This run uses the IHP SG13G2 PDK with a modified .lib file. The gates' delay, capacitance and power values were changed, so the results differ from those of the original IHP SG13G2. The other PDK files (.lef, .gds, wire RC) are unchanged.

## config.mk

```make
export PLATFORM = ihp-sg13g2
export DESIGN_NAME = seq_restoring_divider_flat
export DESIGN_NICKNAME = d
export VERILOG_FILES = /design/src/rtl/seq_restoring_divider_pkg.sv /design/src/rtl/seq_restoring_divider_if.sv /design/src/rtl/seq_restoring_divider_div_step.sv /design/src/rtl/seq_restoring_divider.sv /design/src/flat_wrapper.sv
export SDC_FILE = /design/constraint.sdc
export NUM_CORES = 1
export LEC_CHECK = 0
export BUFFER_PORTS_ARGS = -buffer_cell sg13g2_buf_1
export CAP_MARGIN = 20
export CORE_UTILIZATION = 57
export DETAILED_ROUTE_END_ITERATION = 6
export LIB_FILES = /design/modified/sg13g2_stdcell_typ_1p20V_25C.lib
export PLACE_DENSITY = 0.92
export SLEW_MARGIN = 20
export SYNTH_ARGS = -nofsm -noshare
export SYNTH_HDL_FRONTEND = slang
export SYNTH_HIERARCHICAL = 1
export SYNTH_SLANG_ARGS = --single-unit
```

## constraint.sdc

```tcl
create_clock -name clk -period 1.45 [get_ports clk]
set_input_delay 0.145 -clock clk [delete_from_list [all_inputs] [get_ports clk]]
set_output_delay 0.145 -clock clk [all_outputs]
set_load 0.02 [all_outputs]
```

## src/rtl/seq_restoring_divider_pkg.sv

```systemverilog
// Shared arithmetic types and helpers for the DCT quantiser divider family.
// Imported by the divider interface, the step datapath and the divider top.
package dct_arith_pkg;

  typedef enum logic [1:0] {
    IDLE,
    RUN,
    DONE
  } div_state_t;

  localparam int DIV_W_DEFAULT = 8;

  // Bits needed to count down from n-1 to 0; never less than one bit.
  function automatic int clog2(input int n);
    int w;
    w = 1;
    while ((1 << w) < n) begin
      w++;
    end
    return w;
  endfunction

endpackage

```

## src/rtl/seq_restoring_divider_if.sv

```systemverilog
// Operand/result handshake bundle for the sequential divider: in_* from producer, out_* to consumer.
// The master modport is the producer/consumer side, slave is the divider.
interface seq_restoring_divider_if
  import dct_arith_pkg::*;
#(
  parameter int N = DIV_W_DEFAULT
);

  logic         in_valid;
  logic         in_ready;
  logic [N-1:0] dividend;
  logic [N-1:0] divisor;
  logic         out_valid;
  logic         out_ready;
  logic [N-1:0] quotient;
  logic [N-1:0] remainder;
  logic         div_by_zero;

  modport master (
    output in_valid,
    output dividend,
    output divisor,
    output out_ready,
    input  in_ready,
    input  out_valid,
    input  quotient,
    input  remainder,
    input  div_by_zero
  );

  modport slave (
    input  in_valid,
    input  dividend,
    input  divisor,
    input  out_ready,
    output in_ready,
    output out_valid,
    output quotient,
    output remainder,
    output div_by_zero
  );

endinterface

```

## src/rtl/seq_restoring_divider_div_step.sv

```systemverilog
// One combinational radix-2 restoring step: shift in the next dividend bit, trial-subtract, restore.
// Zero latency; kept separate so an unrolled or pipelined divider can reuse it.
module div_step #(
  parameter int N = 8
) (
  input  logic [N-1:0] r_i,
  input  logic [N-1:0] q_i,
  input  logic [N-1:0] divisor_i,
  output logic [N-1:0] r_o,
  output logic [N-1:0] q_o
);

  logic [N:0] r_sh;
  logic [N:0] diff;
  logic       ge;

  always_comb begin
    r_sh = {r_i, q_i[N-1]};
    diff = r_sh - {1'b0, divisor_i};
    // r_i < divisor_i keeps r_sh below 2*divisor, so the top bit of diff is exactly the borrow.
    ge   = ~diff[N];
    r_o  = ge ? diff[N-1:0] : r_sh[N-1:0];
    q_o  = {q_i[N-2:0], ge};
  end

endmodule

```

## src/rtl/seq_restoring_divider.sv

```systemverilog
// Unsigned N-bit restoring divider, one quotient bit per clock; result N+1 cycles after accept (1 for /0).
// One division in flight: in_ready only in IDLE, result held in DONE until out_ready.
module seq_restoring_divider
  import dct_arith_pkg::*;
#(
  parameter int N = DIV_W_DEFAULT
) (
  input  logic                   clk,
  input  logic                   rst_n,
  seq_restoring_divider_if.slave bus
);

  localparam int CNT_W = clog2(N);

  div_state_t       state_q, state_d;
  logic [CNT_W-1:0] cnt_q, cnt_d;
  logic [N-1:0]     q_q, q_d;
  logic [N-1:0]     r_q, r_d;
  logic [N-1:0]     dvs_q, dvs_d;
  logic             dbz_q, dbz_d;

  logic [N-1:0]     step_r;
  logic [N-1:0]     step_q;

  div_step #(
    .N(N)
  ) u_step (
    .r_i      (r_q),
    .q_i      (q_q),
    .divisor_i(dvs_q),
    .r_o      (step_r),
    .q_o      (step_q)
  );

  always_comb begin
    state_d = state_q;
    cnt_d   = cnt_q;
    q_d     = q_q;
    r_d     = r_q;
    dvs_d   = dvs_q;
    dbz_d   = dbz_q;

    case (state_q)
      IDLE: begin
        if (bus.in_valid) begin
          dvs_d = bus.divisor;
          cnt_d = CNT_W'(N - 1);
          if (bus.divisor == '0) begin
            // Divide-by-zero skips the iteration and reports all-ones with the dividend as remainder.
            q_d     = '1;
            r_d     = bus.dividend;
            dbz_d   = 1'b1;
            state_d = DONE;
          end else begin
            q_d     = bus.dividend;
            r_d     = '0;
            dbz_d   = 1'b0;
            state_d = RUN;
          end
        end
      end

      RUN: begin
        q_d = step_q;
        r_d = step_r;
        if (cnt_q == '0) begin
          state_d = DONE;
        end else begin
          cnt_d = cnt_q - CNT_W'(1);
        end
      end

      DONE: begin
        if (bus.out_ready) begin
          state_d = IDLE;
        end
      end

      default: begin
        state_d = IDLE;
      end
    endcase
  end

  always_ff @(posedge clk or negedge rst_n) begin
    if (!rst_n) begin
      state_q <= IDLE;
      cnt_q   <= '0;
      q_q     <= '0;
      r_q     <= '0;
      dvs_q   <= '0;
      dbz_q   <= 1'b0;
    end else begin
      state_q <= state_d;
      cnt_q   <= cnt_d;
      q_q     <= q_d;
      r_q     <= r_d;
      dvs_q   <= dvs_d;
      dbz_q   <= dbz_d;
    end
  end

  assign bus.in_ready    = (state_q == IDLE);
  assign bus.out_valid   = (state_q == DONE);
  assign bus.quotient    = q_q;
  assign bus.remainder   = r_q;
  assign bus.div_by_zero = dbz_q;

endmodule

```

## src/flat_wrapper.sv

```systemverilog
// flat-port wrapper written by rule: the top's interface ports become plain ports
module seq_restoring_divider_flat import dct_arith_pkg::*;
#(
  parameter int N = DIV_W_DEFAULT
)
  (clk, rst_n, bus_in_valid, bus_dividend, bus_divisor, bus_out_ready, bus_in_ready, bus_out_valid, bus_quotient, bus_remainder, bus_div_by_zero);
  seq_restoring_divider_if #(.N(N)) bus_i ();
  input  logic clk;
  input  logic rst_n;
  input wire logic [$bits(bus_i.in_valid)-1:0] bus_in_valid;
  input wire logic [$bits(bus_i.dividend)-1:0] bus_dividend;
  input wire logic [$bits(bus_i.divisor)-1:0] bus_divisor;
  input wire logic [$bits(bus_i.out_ready)-1:0] bus_out_ready;
  output wire logic [$bits(bus_i.in_ready)-1:0] bus_in_ready;
  output wire logic [$bits(bus_i.out_valid)-1:0] bus_out_valid;
  output wire logic [$bits(bus_i.quotient)-1:0] bus_quotient;
  output wire logic [$bits(bus_i.remainder)-1:0] bus_remainder;
  output wire logic [$bits(bus_i.div_by_zero)-1:0] bus_div_by_zero;
  assign bus_i.in_valid = bus_in_valid;
  assign bus_i.dividend = bus_dividend;
  assign bus_i.divisor = bus_divisor;
  assign bus_i.out_ready = bus_out_ready;
  assign bus_in_ready = bus_i.in_ready;
  assign bus_out_valid = bus_i.out_valid;
  assign bus_quotient = bus_i.quotient;
  assign bus_remainder = bus_i.remainder;
  assign bus_div_by_zero = bus_i.div_by_zero;
  seq_restoring_divider #(.N(N)) u_core (.clk(clk), .rst_n(rst_n), .bus(bus_i));
endmodule
```

## ihp-sg13g2_excerpts/config.mk

```make
# From ihp-sg13g2/config.mk (excerpt)
# The design's config.mk overrides what is set with ?=.
export DONT_USE_CELLS += \
sg13g2_lgcp_1 \
sg13g2_sighold \
sg13g2_slgcp_1 \
sg13g2_dfrbp_2
export CORE_MARGIN ?= 17.5
export PLACE_DENSITY ?= 0.65
export MIN_ROUTING_LAYER    ?= Metal2
export MAX_ROUTING_LAYER    ?= Metal5
```

## ihp-sg13g2_excerpts/tech.lef

```lef
# From ihp-sg13g2/lef/sg13g2_tech.lef (excerpt)
LAYER Metal1
  TYPE ROUTING ;
  DIRECTION HORIZONTAL ;
  PITCH 0.42 ;
  WIDTH 0.16 ;
END Metal1
LAYER Metal2
  TYPE ROUTING ;
  DIRECTION VERTICAL ;
  PITCH 0.48 ;
  WIDTH 0.20 ;
END Metal2
LAYER Metal3
  TYPE ROUTING ;
  DIRECTION HORIZONTAL ;
  PITCH 0.42 ;
  WIDTH 0.20 ;
END Metal3
LAYER Metal4
  TYPE ROUTING ;
  DIRECTION VERTICAL ;
  PITCH 0.48 ;
  WIDTH 0.20 ;
END Metal4
LAYER Metal5
  TYPE ROUTING ;
  DIRECTION HORIZONTAL ;
  PITCH 0.42 ;
  WIDTH 0.20 ;
END Metal5
# From ihp-sg13g2/lef/sg13g2_stdcell.lef (excerpt)
SITE CoreSite
  CLASS CORE ;
  SIZE 0.48 BY 3.78 ;
END CoreSite
```

## ihp-sg13g2_excerpts/setRC.tcl

```tcl
# From ihp-sg13g2/setRC.tcl (excerpt)
# Resistance in kohm and capacitance in pF, per um of wire. Final timing uses extracted values instead.
set_layer_rc -layer Metal2 -resistance 2.53519E-03 -capacitance 1.69121E-04
set_layer_rc -layer Metal3 -resistance 1.54329E-03 -capacitance 1.82832E-04
set_layer_rc -layer Metal4 -resistance 6.31424E-04 -capacitance 1.66454E-04
set_layer_rc -layer Metal5 -resistance 6.84051E-04 -capacitance 8.57431E-05
set_wire_rc -signal -resistance 2.07259E-03 -capacitance 1.73072E-04
set_wire_rc -clock -resistance 2.48603E-03 -capacitance 1.44812E-04
```

## ihp-sg13g2_excerpts/modified/cells.lib

```liberty
/* modified .lib: these are not the original PDK's values */
/* Excerpt of the modified library that the flow read. Cells: for some kinds of gate, the type with
   the most instances after synthesis (run 1). Some cells of the worst setup path after synthesis
   (run 1) are included. Delay tables are given for some arcs of that path, cut to the rows and
   columns near its slews and loads. Where several tables fit an arc's edges, the slowest sets its
   delay; tables that set no delay on this path are left out. Further tables are examples, with
   their first few index points only. Other cells, attributes and tables are omitted. */
/* /design/modified/sg13g2_stdcell_typ_1p20V_25C.lib (modified) */
library (sg13g2_stdcell_typ_1p20V_25C) {
  delay_model : table_lookup;
  capacitive_load_unit (1,pf);
  leakage_power_unit : "1pW";
  time_unit : "1ns";
  voltage_unit : "1V";
  input_threshold_pct_fall : 50;
  input_threshold_pct_rise : 50;
  nom_voltage : 1.2;
  output_threshold_pct_fall : 50;
  output_threshold_pct_rise : 50;
  slew_lower_threshold_pct_fall : 20;
  slew_lower_threshold_pct_rise : 20;
  slew_upper_threshold_pct_fall : 80;
  slew_upper_threshold_pct_rise : 80;
  power_lut_template (POWER_7x7ds1) {
    variable_1 : input_transition_time;
    variable_2 : total_output_net_capacitance;
  }
  lu_table_template (TIMING_DELAY_7x7ds1) {
    variable_1 : input_net_transition;
    variable_2 : total_output_net_capacitance;
  }
  power_lut_template (passive_POWER_7x1ds1) {
    variable_1 : input_transition_time;
  }
  cell (sg13g2_a21oi_1) {
    area : 9.072;
    pin (Y) {
      direction : "output";
      function : "!((A1*A2)+B1)";
      timing () {
        related_pin : "A2";
        timing_sense : negative_unate;
        timing_type : combinational;
        cell_fall (TIMING_DELAY_7x7ds1) {
          index_1 ("0.0186, 0.0966, 0.174");
          index_2 ("0.001, 0.0234");
          values ( \
            "0.0257986, 0.0815634", \
            "0.0427899, 0.103594", \
            "0.053959, 0.122675" \
          );
        }
      }
    }
    pin (A1) {
      direction : "input";
      capacitance : 0.00415921;
    }
    pin (A2) {
      direction : "input";
      capacitance : 0.0042083;
    }
    pin (B1) {
      direction : "input";
      capacitance : 0.00397204;
    }
  }
  cell (sg13g2_a22oi_1) {
    area : 10.8486;
    cell_leakage_power : 129.144;
    pin (Y) {
      direction : "output";
      function : "!((A1*A2)+(B1*B2))";
      internal_power () {
        related_pin : "B2";
        rise_power (POWER_7x7ds1) {
          index_1 ("0.0186, 0.0966");
          index_2 ("0.001, 0.0234");
          values ( \
            "0.00315501, 0.00345293", \
            "0.00283214, 0.00317724" \
          );
        }
      }
    }
    pin (A1) {
      direction : "input";
      capacitance : 0.00428298;
    }
    pin (A2) {
      direction : "input";
      capacitance : 0.00427205;
    }
    pin (B1) {
      direction : "input";
      capacitance : 0.00419226;
    }
    pin (B2) {
      direction : "input";
      capacitance : 0.00416124;
    }
  }
  cell (sg13g2_and3_1) {
    area : 12.7008;
    cell_leakage_power : 178.928;
    pin (X) {
      direction : "output";
      function : "(A*B*C)";
      timing () {
        related_pin : "A";
        timing_sense : positive_unate;
        timing_type : combinational;
        cell_rise (TIMING_DELAY_7x7ds1) {
          index_1 ("0.0186, 0.0966");
          index_2 ("0.001, 0.0234, 0.039");
          values ( \
            "0.0827084, 0.152267, 0.192713", \
            "0.111964, 0.181993, 0.222703" \
          );
        }
      }
    }
    pin (A) {
      direction : "input";
      capacitance : 0.00276393;
    }
    pin (B) {
      direction : "input";
      capacitance : 0.00274071;
    }
    pin (C) {
      direction : "input";
      capacitance : 0.0027495;
    }
  }
  cell (sg13g2_buf_1) {
    area : 7.2576;
    cell_leakage_power : 124.658;
    pin (X) {
      direction : "output";
      function : "A";
    }
    pin (A) {
      direction : "input";
      capacitance : 0.00276134;
    }
  }
  cell (sg13g2_buf_4) {
    area : 14.5152;
    pin (X) {
      direction : "output";
      function : "A";
      timing () {
        related_pin : "A";
        timing_sense : positive_unate;
        timing_type : combinational;
        cell_fall (TIMING_DELAY_7x7ds1) {
          index_1 ("0.0186, 0.0966");
          index_2 ("0.001, 0.0936, 0.156");
          values ( \
            "0.0380912, 0.0772541, 0.098856", \
            "0.0609055, 0.100684, 0.122381" \
          );
        }
      }
    }
    pin (A) {
      direction : "input";
      capacitance : 0.00451662;
    }
  }
  cell (sg13g2_dfrbpq_1) {
    area : 48.9888;
    cell_leakage_power : 530.937;
    pin (Q) {
      direction : "output";
      function : "IQ";
      timing () {
        related_pin : "CLK";
        timing_sense : non_unate;
        timing_type : rising_edge;
        cell_rise (TIMING_DELAY_7x7ds1) {
          index_1 ("0.0186, 0.0966");
          index_2 ("0.0234, 0.039, 0.0648");
          values ( \
            "0.212694, 0.254277, 0.323272", \
            "0.249314, 0.291009, 0.35966" \
          );
        }
      }
    }
    pin (CLK) {
      direction : "input";
      capacitance : 0.00376676;
      internal_power () {
        rise_power (passive_POWER_7x1ds1) {
          index_1 ("0.0186, 0.0966");
          values ( \
            "0.00916884, 0.00884821" \
          );
        }
      }
    }
    pin (D) {
      direction : "input";
      capacitance : 0.00193068;
    }
    pin (RESET_B) {
      direction : "input";
      capacitance : 0.00691786;
    }
    ff (IQ,IQN) {
      clear : "RESET_B'";
      clocked_on : "CLK";
      next_state : "D";
    }
  }
  cell (sg13g2_inv_1) {
    area : 5.4432;
    cell_leakage_power : 103.325;
    pin (Y) {
      direction : "output";
      function : "!(A)";
      timing () {
        related_pin : "A";
        timing_sense : negative_unate;
        timing_type : combinational;
        cell_rise (TIMING_DELAY_7x7ds1) {
          index_1 ("0.0186, 0.0966, 0.174");
          index_2 ("0.001, 0.0234, 0.039");
          values ( \
            "0.0166574, 0.0687665, 0.103791", \
            "0.0322651, 0.103177, 0.139597", \
            "0.040062, 0.130434, 0.171102" \
          );
        }
      }
    }
    pin (A) {
      direction : "input";
      capacitance : 0.00278143;
    }
  }
  cell (sg13g2_mux2_1) {
    area : 18.144;
    cell_leakage_power : 364.582;
    pin (X) {
      direction : "output";
      function : "(!S*A0)+(S*A1)";
      timing () {
        related_pin : "A0";
        timing_sense : positive_unate;
        timing_type : combinational;
        cell_rise (TIMING_DELAY_7x7ds1) {
          index_1 ("0.0186, 0.0966");
          index_2 ("0.001, 0.0234");
          values ( \
            "0.0489904, 0.092782", \
            "0.0710123, 0.11501" \
          );
        }
      }
      internal_power () {
        related_pin : "S";
        rise_power (POWER_7x7ds1) {
          index_1 ("0.0186, 0.0966");
          index_2 ("0.001, 0.0234");
          values ( \
            "0.00916754, 0.00955194", \
            "0.00907528, 0.0094402" \
          );
        }
      }
    }
    pin (A0) {
      direction : "input";
      capacitance : 0.0025303;
    }
    pin (A1) {
      direction : "input";
      capacitance : 0.002625;
    }
    pin (S) {
      direction : "input";
      capacitance : 0.00459578;
    }
  }
  cell (sg13g2_nand2b_1) {
    area : 9.072;
    cell_leakage_power : 221.223;
    pin (Y) {
      direction : "output";
      function : "!(!A_N*B)";
      timing () {
        related_pin : "A_N";
        timing_sense : positive_unate;
        timing_type : combinational;
        cell_rise (TIMING_DELAY_7x7ds1) {
          index_1 ("0.0186, 0.0966, 0.174");
          index_2 ("0.001, 0.0234, 0.039");
          values ( \
            "0.0317748, 0.0717134, 0.0982612", \
            "0.0521191, 0.0924058, 0.119068", \
            "0.0649498, 0.105605, 0.132225" \
          );
        }
      }
    }
    pin (A_N) {
      direction : "input";
      capacitance : 0.00273546;
    }
    pin (B) {
      direction : "input";
      capacitance : 0.00369095;
    }
  }
  cell (sg13g2_nor2_1) {
    area : 7.2576;
    cell_leakage_power : 108.63;
    pin (Y) {
      direction : "output";
      function : "!(A+B)";
    }
    pin (A) {
      direction : "input";
      capacitance : 0.00395288;
    }
    pin (B) {
      direction : "input";
      capacitance : 0.00379478;
    }
  }
  cell (sg13g2_nor2b_1) {
    area : 9.072;
    pin (Y) {
      direction : "output";
      function : "!(A+!B_N)";
      timing () {
        related_pin : "B_N";
        timing_sense : positive_unate;
        timing_type : combinational;
        cell_rise (TIMING_DELAY_7x7ds1) {
          index_1 ("0.0966, 0.174");
          index_2 ("0.001, 0.0234");
          values ( \
            "0.0695831, 0.15641", \
            "0.0838127, 0.170759" \
          );
        }
      }
    }
    pin (A) {
      direction : "input";
      capacitance : 0.00380052;
    }
    pin (B_N) {
      direction : "input";
      capacitance : 0.00294571;
    }
  }
  cell (sg13g2_o21ai_1) {
    area : 9.072;
    cell_leakage_power : 117.775;
    pin (Y) {
      direction : "output";
      function : "!((A1+A2)*B1)";
      timing () {
        related_pin : "A1";
        timing_sense : negative_unate;
        timing_type : combinational;
        cell_fall (TIMING_DELAY_7x7ds1) {
          index_1 ("0.174, 0.3294");
          index_2 ("0.001, 0.0234");
          values ( \
            "0.0593248, 0.136157", \
            "0.0735702, 0.168002" \
          );
        }
      }
    }
    pin (A1) {
      direction : "input";
      capacitance : 0.00431558;
    }
    pin (A2) {
      direction : "input";
      capacitance : 0.00427597;
    }
    pin (B1) {
      direction : "input";
      capacitance : 0.00410833;
    }
  }
  cell (sg13g2_or3_1) {
    area : 12.7008;
    cell_leakage_power : 110.95;
    pin (X) {
      direction : "output";
      function : "(A+B+C)";
      timing () {
        related_pin : "A";
        timing_sense : positive_unate;
        timing_type : combinational;
        cell_rise (TIMING_DELAY_7x7ds1) {
          index_1 ("0.0186, 0.0966");
          index_2 ("0.001, 0.0234");
          values ( \
            "0.0490629, 0.10047", \
            "0.0801359, 0.131843" \
          );
        }
      }
    }
    pin (A) {
      direction : "input";
      capacitance : 0.00298336;
    }
    pin (B) {
      direction : "input";
      capacitance : 0.00290677;
    }
    pin (C) {
      direction : "input";
      capacitance : 0.00276354;
    }
  }
  cell (sg13g2_xnor2_1) {
    area : 14.5152;
    pin (Y) {
      direction : "output";
      function : "!(A^B)";
      timing () {
        related_pin : "B";
        timing_sense : positive_unate;
        timing_type : combinational;
        when : "A";
        cell_rise (TIMING_DELAY_7x7ds1) {
          index_1 ("0.0186, 0.0966, 0.174");
          index_2 ("0.001, 0.0234");
          values ( \
            "0.0442467, 0.0876824", \
            "0.0652151, 0.10963", \
            "0.0790914, 0.124088" \
          );
        }
      }
    }
    pin (A) {
      direction : "input";
      capacitance : 0.00713967;
    }
    pin (B) {
      direction : "input";
      capacitance : 0.00646215;
    }
  }
  cell (sg13g2_xor2_1) {
    area : 14.5152;
    cell_leakage_power : 360.393;
    pin (X) {
      direction : "output";
      function : "(A^B)";
    }
    pin (A) {
      direction : "input";
      capacitance : 0.00729649;
    }
    pin (B) {
      direction : "input";
      capacitance : 0.00652222;
    }
  }
}
```

(results with the modified .lib)
### Word-level counts from Yosys, hierarchy flattened

Index checks and enable logic that the tools add are counted.

| storage, ports and cells | value |
|---|---|
| word-level logic and storage cells | 39 |
| bits in writable memories | 0 |
| input bits | 20 |
| flip-flop bits (word level) | 30 |
| latch bits | 0 |
| memory bits (read-only) | 0 |
| memories kept | 0 |

| cells by class | value |
|---|---|
| bitwise gates (word level) | 1 |
| equality and inequality tests | 6 |
| reduce and logical (&&, ||, !) cells | 8 |
| $mul | 0 |
| shifts and indexed selects | 0 |
| add/subtract/negate cells | 2 |
| div/mod/pow operators | 0 |
| order comparisons | 0 |
| muxes and demuxes | 16 |

Operators with widths:

| kind | number |
|---|---|
| 8-bit 2-to-1 mux | 5 |
| 8-bit one-hot mux with 2 select lines | 2 |
| 9-bit by 8-bit subtractor with 9-bit output | 1 |
| 8-bit zero test | 1 |
| 2-bit 2-to-1 mux | 4 |
| 3-bit 2-to-1 mux | 2 |
| 2-bit != test (second input constant) | 3 |
| 2-bit one-hot mux with 3 select lines | 1 |
| 3-bit one-hot mux with 2 select lines | 1 |
| 3-bit AND reduction | 2 |
| 2-bit AND reduction | 2 |
| 3-bit zero test | 1 |
| 3-bit by 1-bit subtractor with 3-bit output (second input constant) | 1 |
| 2-bit by 1-bit equality test with 1-bit output (second input constant) | 1 |
| 2-bit equality test (second input constant) | 1 |
| 2-bit zero test | 1 |
| 2-bit by 1-bit != test with 1-bit output (second input constant) | 1 |
| 2-bit nonzero test | 1 |
| 1-bit 2-to-1 mux | 1 |
| 1-bit inverter | 1 |

### Depth between registers and ports, before layout

Gate-level depths: netlist (run 1).

| depth | value |
|---|---|
| depth after elaboration | 4 |
| mapped depth | 10 |
| gate-level depth less buffers | 9 |

### Modules after synthesis

The synthesis (run 1) kept the hierarchy.

Modules (own cells, without submodules):

| module | times used | area an instance (µm²) | cells each | seq. area each (µm²) |
|---|---|---|---|---|
| seq_restoring_divider | 1 | 2675.6 | 147 | 1469.7 |
| div_step | 1 | 869.0 | 87 | 0.0 |

### Least setup slack after synthesis (run 1)

No wires, ideal clock.

| path | value |
|---|---|
| kind | reg2reg |
| from | reg u_core.r_q[0] (netlist: u_core/bus.remainder[0]) |
| to | reg u_core.r_q[6] (netlist: u_core/bus.remainder[6]) |
| setup slack | 356 ps |
| path buffers | 1 |
| period minus slack after synthesis | 1094 ps |
| stages on the path, launching flop included | 11 |
| arrival time | 978 ps |
| data required time | 1334 ps |
| cell sequence | dfrbpq_1 -> nor2b_1 -> a21oi_1 -> a221oi_1 -> o21ai_1 -> buf_4 -> a221oi_1 -> xnor2_1 -> nand2b_1 -> a21oi_1 -> a22oi_1 |

| between the ends | value |
|---|---|
| longest elaborated chain between the ends | 3 |

Ends and longest elaborated chain:

| item | RTL line | source |
|---|---|---|
| start: declaration | seq_restoring_divider.sv:18 | `logic [N-1:0] r_q, r_d;` |
| start signal: assignment | seq_restoring_divider.sv:97 | `r_q <= r_d;` |
| 9-bit by 8-bit subtractor with 9-bit output | seq_restoring_divider_div_step.sv:19 | `diff = r_sh - {1'b0, divisor_i};` |
| 8-bit 2-to-1 mux | seq_restoring_divider_div_step.sv:22 | `r_o = ge ? diff[N-1:0] : r_sh[N-1:0];` |
| via u_core.step_r[6] | seq_restoring_divider.sv:22 | `logic [N-1:0] step_r;` |
| 8-bit one-hot mux with 2 select lines | seq_restoring_divider.sv:43 | `case (state_q)` |

The timed path passes the listed nets, and every way through them passes these cells.
A chain may end at the register's enable or synchronous reset.

### Worst setup path in the final report (run 1)

Ends and elaborated chain as after synthesis.

### The excerpt's cells in the synthesized netlist (run 1)

Cells by type:

| cell type | number | area of all instances (µm²) |
|---|---|---|
| dfrbpq_1 | 30 | 1469.7 |
| inv_1 | 24 | 130.6 |
| a22oi_1 | 21 | 227.8 |
| a21oi_1 | 19 | 172.4 |
| mux2_1 | 15 | 272.2 |
| nand2b_1 | 15 | 136.1 |
| nor2_1 | 15 | 108.9 |
| o21ai_1 | 13 | 117.9 |
| buf_1 | 11 | 79.8 |
| xor2_1 | 8 | 116.1 |
| nor2b_1 | 5 | 45.4 |
| xnor2_1 | 4 | 58.1 |
| buf_4 | 3 | 43.5 |
| and3_1 | 1 | 12.7 |
| or3_1 | 1 | 12.7 |
| types not in the excerpt (16) | 49 | 540.7 |
| all cells | 234 | 3544.5 |

### Slew, load and delay along the worst setup path after synthesis (run 1)

No wires, ideal clock.

| start of the path | value |
|---|---|
| kind | reg2reg |
| launch clock arrival | 0.0000 ns |

Arcs:

| cell type | arc | edges | input slew (ns) | fanout | load (pF) | cell delay (ns) | output arrival (ns) |
|---|---|---|---|---|---|---|---|
| dfrbpq_1 | CLK to Q | rise to rise | 0.0000 | 5 | 0.0360 | 0.2374 | 0.2374 |
| nor2b_1 | B_N to Y | rise to rise | 0.1473 | 2 | 0.0078 | 0.1052 | 0.3427 |
| a21oi_1 | B1 to Y | rise to fall | 0.0584 | 3 | 0.0146 | 0.0427 | 0.3854 |
| a221oi_1 | B2 to Y | fall to rise | 0.0617 | 5 | 0.0216 | 0.1814 | 0.5668 |
| o21ai_1 | A1 to Y | rise to fall | 0.1970 | 1 | 0.0043 | 0.0732 | 0.6401 |
| buf_4 | A to X | fall to fall | 0.0434 | 8 | 0.0325 | 0.0587 | 0.6988 |
| a221oi_1 | A2 to Y | fall to rise | 0.0244 | 1 | 0.0065 | 0.1002 | 0.7990 |
| xnor2_1 | B to Y | rise to rise | 0.0887 | 1 | 0.0028 | 0.0666 | 0.8656 |
| nand2b_1 | A_N to Y | rise to rise | 0.0420 | 1 | 0.0043 | 0.0437 | 0.9093 |
| a21oi_1 | A2 to Y | rise to fall | 0.0259 | 1 | 0.0041 | 0.0351 | 0.9444 |
| a22oi_1 | B2 to Y | fall to rise | 0.0276 | 1 | 0.0019 | 0.0340 | 0.9783 |

| at the end point | value |
|---|---|
| arrival time | 0.9783 ns |
| data required time | 1.3343 ns |
| setup slack | 0.3559 ns |

(results with the modified .lib)
==> results of run 1 <==
registers in the layout, summed over array words and instances, names as in the netlist:
register,flops
u_core/bus.div_by_zero,1
u_core/bus.quotient,8
u_core/bus.remainder,8
u_core/cnt_q,3
u_core/dvs_q,8
u_core/state_q,2
cells in the mapped netlist, types with 3 or more instances:
library cell	number
a21o_1	4
a21oi_1	19
a221oi_1	5
a22oi_1	21
buf_1	11
buf_2	3
buf_4	3
dfrbpq_1	30
inv_1	24
mux2_1	15
nand2_1	10
nand2b_1	15
nand3_1	9
nor2_1	15
nor2b_1	5
nor3_1	4
o21ai_1	13
xnor2_1	4
xor2_1	8
final cells by class:
class	count	area (um2)
fillers	306	2000
multi-input cells	161	1760
flip-flops and latches	30	1470
repair buffers	53	385
clock buffers	11	160
inverters	25	138
critical path, delay by kind of cell (launching register included):
kind / cells / cell delay [ps]
AO/OA/AOI/OAI: 6 / 700
flip-flops: 1 / 220
AND/OR/NAND/NOR: 2 / 160
XOR/XNOR: 1 / 70
path summary, 6_finish.rpt:
kind,from,slack (ps),endpoint
setup / recovery,u_core/bus.remainder[0]$_DFFE_PN0P_,180,u_core/bus.remainder[6]$_DFFE_PN0P_
hold / removal,bus_dividend[3],140,u_core/bus.remainder[3]$_DFFE_PN0P_
setup reg to reg,u_core/bus.remainder[0]$_DFFE_PN0P_,180,u_core/bus.remainder[6]$_DFFE_PN0P_
hold reg to reg,u_core/bus.div_by_zero$_DFFE_PN0P_,270,u_core/bus.div_by_zero$_DFFE_PN0P_
max in group asynchronous,rst_n,870,u_core/dvs_q[7]$_DFFE_PN0P_
min in group asynchronous,rst_n,250,u_core/bus.div_by_zero$_DFFE_PN0P_
power breakdown:
group / total [W] / internal (W) / switching [W]
Sequential: 0.00172 / 0.00142 / 0.000307
Clock: 0.000536 / 0.000297 / 0.000238
Combinational: 0.00250 / 0.00105 / 0.00145
per-layer routing:
layer,GRT usage,vias to the layer above,share of wire
Metal5,0,-,0
Metal4,0.00299,0,0.068
Metal3,0.102,88,0.38
Metal2,0.225,798,0.55
Metal1,-,921,-
metrics by stage:
| step | instance area, um2 | power, W |
|---|---|---|
| floorplan | 3550 | 0.00372 |
| global placement | 3760 | 0.00409 |
| detailed placement | 3760 | 0.00417 |
| CTS | 3920 | 0.00476 |
| global route | 3920 | 0.00511 |
| finish | 3920 | 0.00476 |
cell families after synthesis:
kind of cell | share of synthesized area
compound gates | 0.181
xor+xnor | 0.0491
buf+inv | 0.0880
flops | 0.415
mux | 0.0824
simple gates | 0.185
==> metrics.md, run 1 <==
| Metric | Value |
|---|---|
| Status | complete, no violations |
| Synth Flop Type | dfrbpq_1 |
| Max Slew Vio Count | 0 |
| Clock sink count | 30 |
| Ant diodes | 0 |
| Peak Freq | 786 MHz |
| H-Tree Depth | 3 |
| DPL Wire Length | 5210 um |
| Share of cells above drive strength 1 | 0.0750 |
| Root buffer cell | buf_4 |
| Initial Util | 0.599 |
| Clk buf depth | 2 |
| CP Max Fanout | 8 |
| Area leader, netlist | dfrbpq_1 |
| Initial antenna violation count | 0 |
| Die H | 114 um |
| Core box area | 0.00591 mm2 |
| Fin crit period | 1270 ps |
| Pwr Density | 1220 mW/mm2 |
| Max_cap viols | 0 |
| GPL Wtd Cong | 0.473 |
| Wire length per cell | 24.2 um |
| Crit path kind | flip-flop to flip-flop |
| Port Buffers | 38 |
| Hold Violations, Final | 0 |
| Synth top area cells | dfrbpq_1 41%, mux2_1 7.7%, a22oi_1 6.4% |
| Commonest non-fill, non-tap cells in the layout | 53 x buf_1, 30 x dfrbpq_1, 24 x inv_1, 21 x a22oi_1, 19 x a21oi_1 |
| CP max stage delay | 220 ps |
| Total CTS buffers | 9 |
| Worst path arrival time | 1280 ps |
| Static Leak | 223 nW |
| GR Util All Layers | 0.0785 |
| Tcrit/Tclk final | 0.877 |
| Max-fanout violation count | 0 |
| Fin Setup TNS | 0 ps |
| Overflow after GRT | 0 |
| Post-synthesis cell area | 0.00355 mm2 |
| Synth Register Bits | 30 |
| Worst hold path stage count | 3 |
| Vias in the first global route | 1766 |
| CTS tree | built |
| Residual DRC | 0 |
| DRT Wirelength | 6780 um |
| Worst setup EP type | flip-flop |
| Layout area overhead | 10.4% |
| Die Width | 114 um |
| Largest net degree at the start of global routing | 9 |
| Peak supply drop | 20.9 mV |
| Worst Hold Class | primary input to flip-flop |
| Length of routed Metal4 wiring | 461 um |
| Worst-path cell chain | nor2b_1, a21oi_1, a221oi_1, o21ai_1, a221oi_1, xnor2_1, nand2b_1, a21oi_1, a22oi_1 |
| Global-route wire length before repair | 11100 um |
| DR WL Metal3 | 2600 um |
| Minimum hold slack | 142 ps |
| Cell Rows | 20 |
| Reg2reg path depth | 9 |
| Clock transition at path regs | 20 ps |
| Final core occ | 0.662 |
| # setup viols final | 0 |
| RSZ-0062 raised after global routing | no |
| Worst slack, placed | 220 ps |
| Sequential area share after synthesis | 0.415 |
| DRT antenna net count | 0 |
| Slew Limit Headroom | 0.875 |
| Synth top area share | 0.415 |
| CTS Hold Bufs | 0 |
| Placed cells | 269 |
| Least-Margin Pin Slew | 313 ps |
| Worst-Skew Late Latency | 130 ps |
| Total number of vias | 1807 |
| Vias per cell | 6.45 |
| Commonest non-fill, non-tap cell in the layout | buf_1 |
| DIE AREA | 0.0130 mm2 |
| Non-Filler Instances | 280 |
| Cell variety after synth | 31 |
| CP max stage cell | dfrbpq_1 |
| Setup Skew | 2.25 ps |
| Syn Area/Cell | 15.2 um2 |
| Post-CTS resize count | 0 |
| Warning count from the yosys run | 5 |
| Metal2 WL | 3720 um |
| Crit start category | flip-flop |
| Tap Cells | 0 |
| Syn_nets | 254 |
| Worst Path Required | 1460 ps |
| Mapped Cells | 234 |
| Initial DRC count | 154 |
| Post-CTS setup buffers | 0 |
| Drt pass-1 iters | 4 |
| Ports | 39 |
| Net count, final | 300 |
| PnR worst setup slack | 178 ps |
No activity file was read; power rests on OpenSTA's default activity.
==> inputs of run 2 (changes only) <==
Settings changed: CORE_ASPECT_RATIO set to 0.75.
(results with the modified .lib)
==> metrics.md, run 2 (synthesis results as in run 1) <==
| Metric | Value |
|---|---|
| Worst setup EP type | flip-flop |
| Global-route wire length before repair | 11300 um (+2.1%) |
| P_sw | 0.00198 W (-0.40%) |
| Fin Setup TNS | 0 ps (unchanged) |
| DRT antenna net count | 0 (unchanged) |
| CP max stage cell | a221oi_1 |
| Vias per cell | 6.25 (-3.2%) |
| CP max stage delay | 240 ps (+20 ps) |
| Initial DRC count | 75 (-51%) |
| Commonest non-fill, non-tap cell in the layout | buf_1 |
| Peak Freq | 774 MHz (-1.6%) |
| Cell area after layout | 0.00392 mm2 (about the same) |
| Logic pwr share | 0.524 (about the same) |
| Clock transition at path regs | 30 ps (about the same) |
| Clk buf depth | 2 (unchanged) |
| Tap Cells | 0 (unchanged) |
| Die Width | 126 um (+11%) |
| Worst slack, placed | 198 ps (-22.0 ps) |
| H-Tree Depth | 3 (unchanged) |
| PnR worst setup slack | 158 ps (-20.4 ps) |
| Initial Util | 0.608 (+0.00877) |
| Post-CTS resize count | 0 (unchanged) |
| Least-Margin Pin Slew | 302 ps (-11.0 ps) |
| Buf/Inv on CP | 0 (unchanged) |
| Pwr Density | 1210 mW/mm2 (-0.15%) |
| Port Buffers | 38 (unchanged) |
| # setup viols final | 0 (unchanged) |
| Root buffer cell | buf_4 |
| Placed inst area | 0.00376 mm2 (about the same) |
| Commonest non-fill, non-tap cells in the layout | 52 x buf_1, 30 x dfrbpq_1, 24 x inv_1, 21 x a22oi_1, 19 x a21oi_1 |
| Post-CTS setup buffers | 0 (unchanged) |
| Worst Path Required | 1470 ps (about the same) |
| Clock sink count | 30 (unchanged) |
| Pint | 0.00277 W (+0.12%) |
| Largest net degree at the start of global routing | 9 (unchanged) |
| DPL Wire Length | 5570 um (+6.9%) |
| Initial antenna violation count | 0 (unchanged) |
| Net count, final | 300 (unchanged) |
| Sw frac | 0.417 (-0.00126) |
| Worst-path cell chain | nand2b_1, a21oi_1, a221oi_1, o21ai_1, a221oi_1, xnor2_1, nand2b_1, a21oi_1, a22oi_1 |
| Static Leak | 219 nW (-2.1%) |
| Crit path kind | flip-flop to flip-flop |
| Setup Skew | 3.10 ps (+0.853 ps) |
| CTS Hold Bufs | 0 (unchanged) |
| Core box area | 0.00583 mm2 (-1.4%) |
| Tcrit/Tclk final | 0.891 (+0.0140) |
| GR Util All Layers | 0.0787 (+0.000226) |
| Cell Rows | 17 (-15%) |
| Wire length per cell | 24.6 um (+1.4%) |
| Ports | 39 (unchanged) |
| Fin crit period | 1290 ps (+20.4 ps) |
| Gate family responsible for the most delay along the worst path | compound AO/OA/AOI/OAI gates |
| Status | complete, no violations |
| RSZ-0062 raised after global routing | no |
| Minimum hold slack | 136 ps (-6.44 ps) |
| Worst path arrival time | 1310 ps (+30 ps) |
| DIE AREA | 0.0130 mm2 (+0.44%) |
| Flop pwr share | 0.364 (+0.002) |
| Max Slew Vio Count | 0 (unchanged) |
| Total CTS buffers | 9 (unchanged) |
| Vias in the first global route | 1777 (+0.62%) |
| Crit start category | flip-flop |
| Drt pass-1 iters | 5 (+1) |
| Clock power share | 0.112 (about the same) |
| Max_cap viols | 0 (unchanged) |
| GPL Wtd Cong | 0.474 (+0.23%) |
| Max-fanout violation count | 0 (unchanged) |
| DR WL Metal3 | 3120 um (+20%) |
| Layout area overhead | 10.5% (about the same) |
| Layout fillers | 288 (-5.9%) |
| CTS tree | built |
| Slew Limit Headroom | 0.880 (+0.00440) |
| Peak supply drop | 9.32 mV (-55%) |
| Ant diodes | 0 (unchanged) |
| Residual DRC | 0 (unchanged) |
| DRT Wirelength | 6880 um (+1.4%) |
| Total number of vias | 1750 (-3.2%) |
| Hold Violations, Final | 0 (unchanged) |
| Metal2 WL | 3430 um (-7.8%) |
| Worst-Skew Late Latency | 130 ps (about the same) |
| Length of routed Metal4 wiring | 301 um (-35%) |
| CP Max Fanout | 8 (unchanged) |
| Die H | 103 um (-9.3%) |
| Worst Hold Class | primary input to flip-flop |
| Overflow after GRT | 0 (unchanged) |
| Share of cells above drive strength 1 | 0.0786 (+0.00357) |
[run 2: cell count changes in the layout (fill, tap and decap cells not counted)]
cell,change
buf_1,-1
buf_2,+1
[run 2: tightest hold or removal path: cells and delay by family]
kind                   cells  cell delay [ps]
buffers and inverters      1               40
AO/OA/AOI/OAI              1               30
AND/OR/NAND/NOR            1               20
[run 2: worst paths after layout]
path                            slack (ps)                          startpoint  cells past startpoint                                   to
worst min register to register         270  u_core/bus.quotient[4]$_DFFE_PN0P_                      2   u_core/bus.quotient[4]$_DFFE_PN0P_
worst max-delay path                   160  u_core/bus.quotient[7]$_DFFE_PN0P_                      9  u_core/bus.remainder[6]$_DFFE_PN0P_
worst max register to register         160  u_core/bus.quotient[7]$_DFFE_PN0P_                      9  u_core/bus.remainder[6]$_DFFE_PN0P_
min in group asynchronous              170                               rst_n                      1   u_core/bus.div_by_zero$_DFFE_PN0P_
max in group asynchronous              920                               rst_n                      3   u_core/bus.quotient[6]$_DFFE_PN0P_
worst min-delay path                   140                     bus_dividend[3]                      3  u_core/bus.remainder[3]$_DFFE_PN0P_
[run 2: layout make-up]
type	count	area [um2]	share of cell area
Multi-Input combinational cell	161	1760	0.450
Sequential cell	30	1470	0.375
Timing Repair Buffer	53	386	0.0987
Clock buffer	11	160	0.0408
Inverter	25	138	0.0352
[run 2: power by group through the flow]
stage | combinational, W | clock, W | sequential, W
2_1_floorplan | 0.00194 | 0 | 0.00178
3_3_place_gp | 0.00240 | 0 | 0.00171
3_5_place_dp | 0.00247 | 0 | 0.00174
4_1_cts | 0.00249 | 0.000540 | 0.00173
5_1_grt | 0.00276 | 0.000583 | 0.00178
6_report | 0.00249 | 0.000532 | 0.00173
[run 2: stage by stage]
step	total power, W	std cells	utilization
floorplan	0.00372	234	-
global placement	0.00411	269	0.645
detailed placement	0.00421	269	0.645
CTS	0.00476	280	0.672
global route	0.00512	280	0.672
finish	0.00475	280	0.672
[run 2: layer usage]
metal | part of all wire | vias up | global-route usage
Metal2 | 0.50 | 768 | 0.197
Metal3 | 0.45 | 59 | 0.123
Metal1 | - | 920 | -
Metal5 | 0.0038 | - | 0
Metal4 | 0.044 | 3 | 0.00400
==> inputs of run 3 (changes only) <==
Settings changed: BUFFER_PORTS_ARGS -buffer_cell sg13g2_buf_1 to unset, CORE_UTILIZATION 57 to 63, CTS_CLUSTER_SIZE set to 5, DONT_BUFFER_PORTS set to 1.
(results with the modified .lib)
==> metrics.md, run 3 (synthesis results as in run 1) <==
| Metric | Value |
|---|---|
| Status | complete, no violations |
| H-Tree Depth | 3 (unchanged) |
| Worst path arrival time | 1230 ps (-80 ps) |
| Die Width | 122 um (-3.5%) |
| Commonest non-fill, non-tap cells in the layout | 30 x dfrbpq_1, 24 x inv_1, 21 x a22oi_1, 19 x a21oi_1, 16 x buf_1 |
| CTS Hold Bufs | 0 (unchanged) |
| DPL Wire Length | 5200 um (-6.6%) |
| Share of cells above drive strength 1 | 0.0902 (+0.0116) |
| Layout area overhead | 3.12% |
| Post-CTS setup buffers | 0 (unchanged) |
| Wire length per cell | 27.3 um (+11%) |
| Fin crit period | 1220 ps (-75.8 ps) |
| Core box area | 0.00520 mm2 (-11%) |
| Hold Violations, Final | 0 (unchanged) |
| Largest net degree at the start of global routing | 31 (+22) |
| Layout fillers | 245 (-15%) |
| Least-Margin Pin Slew | 295 ps (-7.24 ps) |
| Tap Cells | 0 (unchanged) |
| Vias per cell | 6.91 (+11%) |
| Tcrit/Tclk final | 0.839 (-0.0523) |
| DRT Wirelength | 6670 um (-3.1%) |
| Ant diodes | 0 (unchanged) |
| Total CTS buffers | 9 (unchanged) |
| Fin Setup TNS | 0 ps (unchanged) |
| Worst Hold Class | primary input to flip-flop |
| Reg2reg path depth | 9 (unchanged) |
| Max-fanout violation count | 0 (unchanged) |
| CP max stage cell | dfrbpq_1 |
| Residual DRC | 0 (unchanged) |
| CTS tree | built |
| Setup Skew | 2.70 ps (-0.406 ps) |
| GPL Wtd Cong | 0.477 (+0.53%) |
| Vias in the first global route | 1711 (-3.7%) |
| DIE AREA | 0.0122 mm2 (-6.6%) |
| Clk buf depth | 2 (unchanged) |
| Port Buffers | 0 (-100%) |
| Drt pass-1 iters | 4 (-1) |
| Length of routed Metal4 wiring | 226 um (-25%) |
| Crit path kind | flip-flop to flip-flop |
| Worst path most repeated cell | a21oi_1 |
| Minimum hold slack | 91.7 ps (-43.9 ps) |
| Peak Freq | 822 MHz (+6.2%) |
| Worst hold path stage count | 2 (-1) |
| CP Max Fanout | 8 (unchanged) |
| Clock sink count | 30 (unchanged) |
| Root buffer cell | buf_4 |
| Metal2 WL | 3370 um (-1.8%) |
| RSZ-0062 raised after global routing | no |
| Clock transition at path regs | 30 ps (about the same) |
| Die H | 100 um (-3.2%) |
| Storage element area | 0.00147 mm2 (unchanged) |
| Overflow after GRT | 0 (unchanged) |
| Worst-path cell chain | nand2b_1, a21oi_1, a221oi_1, o21ai_1, a21oi_1, xor2_1, nand2b_1, a21oi_1, a22oi_1 |
| Footprint of the multi-input gates | 0.00176 mm2 (unchanged) |
| Initial Util | 0.682 (+0.0741) |
| # setup viols final | 0 (unchanged) |
| Worst Path Required | 1470 ps (about the same) |
| Ports | 39 (unchanged) |
| Post-CTS resize count | 0 (unchanged) |
| Commonest non-fill, non-tap cell in the layout | dfrbpq_1 |
| DR WL Metal3 | 3070 um (-1.6%) |
| Worst setup EP type | flip-flop |
| DRT antenna net count | 0 (unchanged) |
| Initial antenna violation count | 0 (unchanged) |
| GR Util All Layers | 0.0815 (+0.00277) |
| Worst-Skew Late Latency | 130 ps (about the same) |
| Total number of vias | 1687 (-3.6%) |
| Slew Limit Headroom | 0.882 (+0.00289) |
| Net count, final | 264 (-12%) |
| Max_cap viols | 0 (unchanged) |
| Global-route wire length before repair | 10600 um (-5.9%) |
| CP max stage delay | 260 ps (+20 ps) |
| Initial DRC count | 135 (+80%) |
| Cell Rows | 16 (-1) |
| Crit start category | flip-flop |
| Max Slew Vio Count | 0 (unchanged) |
==> run 3: cell count changes in the layout (fill, tap and decap cells not counted), sizes merged <==
cell	previous run	this run
buf	64	28
==> run 3: worst paths after layout <==
kind / startpoint / to / slack, ps
max in group asynchronous: rst_n / u_core/bus.remainder[5]$_DFFE_PN0P_ / 1310
worst max register to register: u_core/bus.remainder[0]$_DFFE_PN0P_ / u_core/bus.remainder[2]$_DFFE_PN0P_ / 230
worst min-delay path: bus_dividend[1] / u_core/bus.remainder[1]$_DFFE_PN0P_ / 90
worst max-delay path: u_core/bus.remainder[0]$_DFFE_PN0P_ / u_core/bus.remainder[2]$_DFFE_PN0P_ / 230
min in group asynchronous: rst_n / u_core/state_q[1]$_DFFE_PN0P_ / 110
worst min register to register: u_core/dvs_q[0]$_DFFE_PN0P_ / u_core/dvs_q[0]$_DFFE_PN0P_ / 290
==> run 3: routing by layer <==
| layer | vias to the layer above | track usage | part of all wire |
|---|---|---|---|
| Metal5 | - | 0 | 0 |
| Metal3 | 52 | 0.134 | 0.46 |
| Metal4 | 0 | 0 | 0.034 |
| Metal1 | 845 | - | - |
| Metal2 | 790 | 0.200 | 0.51 |
==> run 3: per-stage QoR <==
step,cell area [um2],setup slack (ps),instances,utilization
after floorplan,3550,356,234,-
after global placement,3500,312,233,0.673
after detailed placement,3500,253,233,0.673
after CTS,3660,242,244,0.704
after global routing,3660,132,244,0.704
final,3660,234,244,0.704
==> run 3: layout make-up <==
type                            instances  share of cell area
Clock buffer                           11              0.0437
Inverter                               25              0.0377
Multi-Input combinational cell        161               0.482
Sequential cell                        30               0.402
Timing Repair Buffer                   17              0.0342
==> run 3: worst max-delay path, delay by kind of cell, from the launching register on <==
family | cells | cell delay (ps)
compound gates | 6 | 620
flops | 1 | 260
simple gates | 2 | 150
xor+xnor | 1 | 70
Power of run 3 is not shown: default switching activity piles up to over one toggle a cycle in this logic, so the estimate is an artifact.
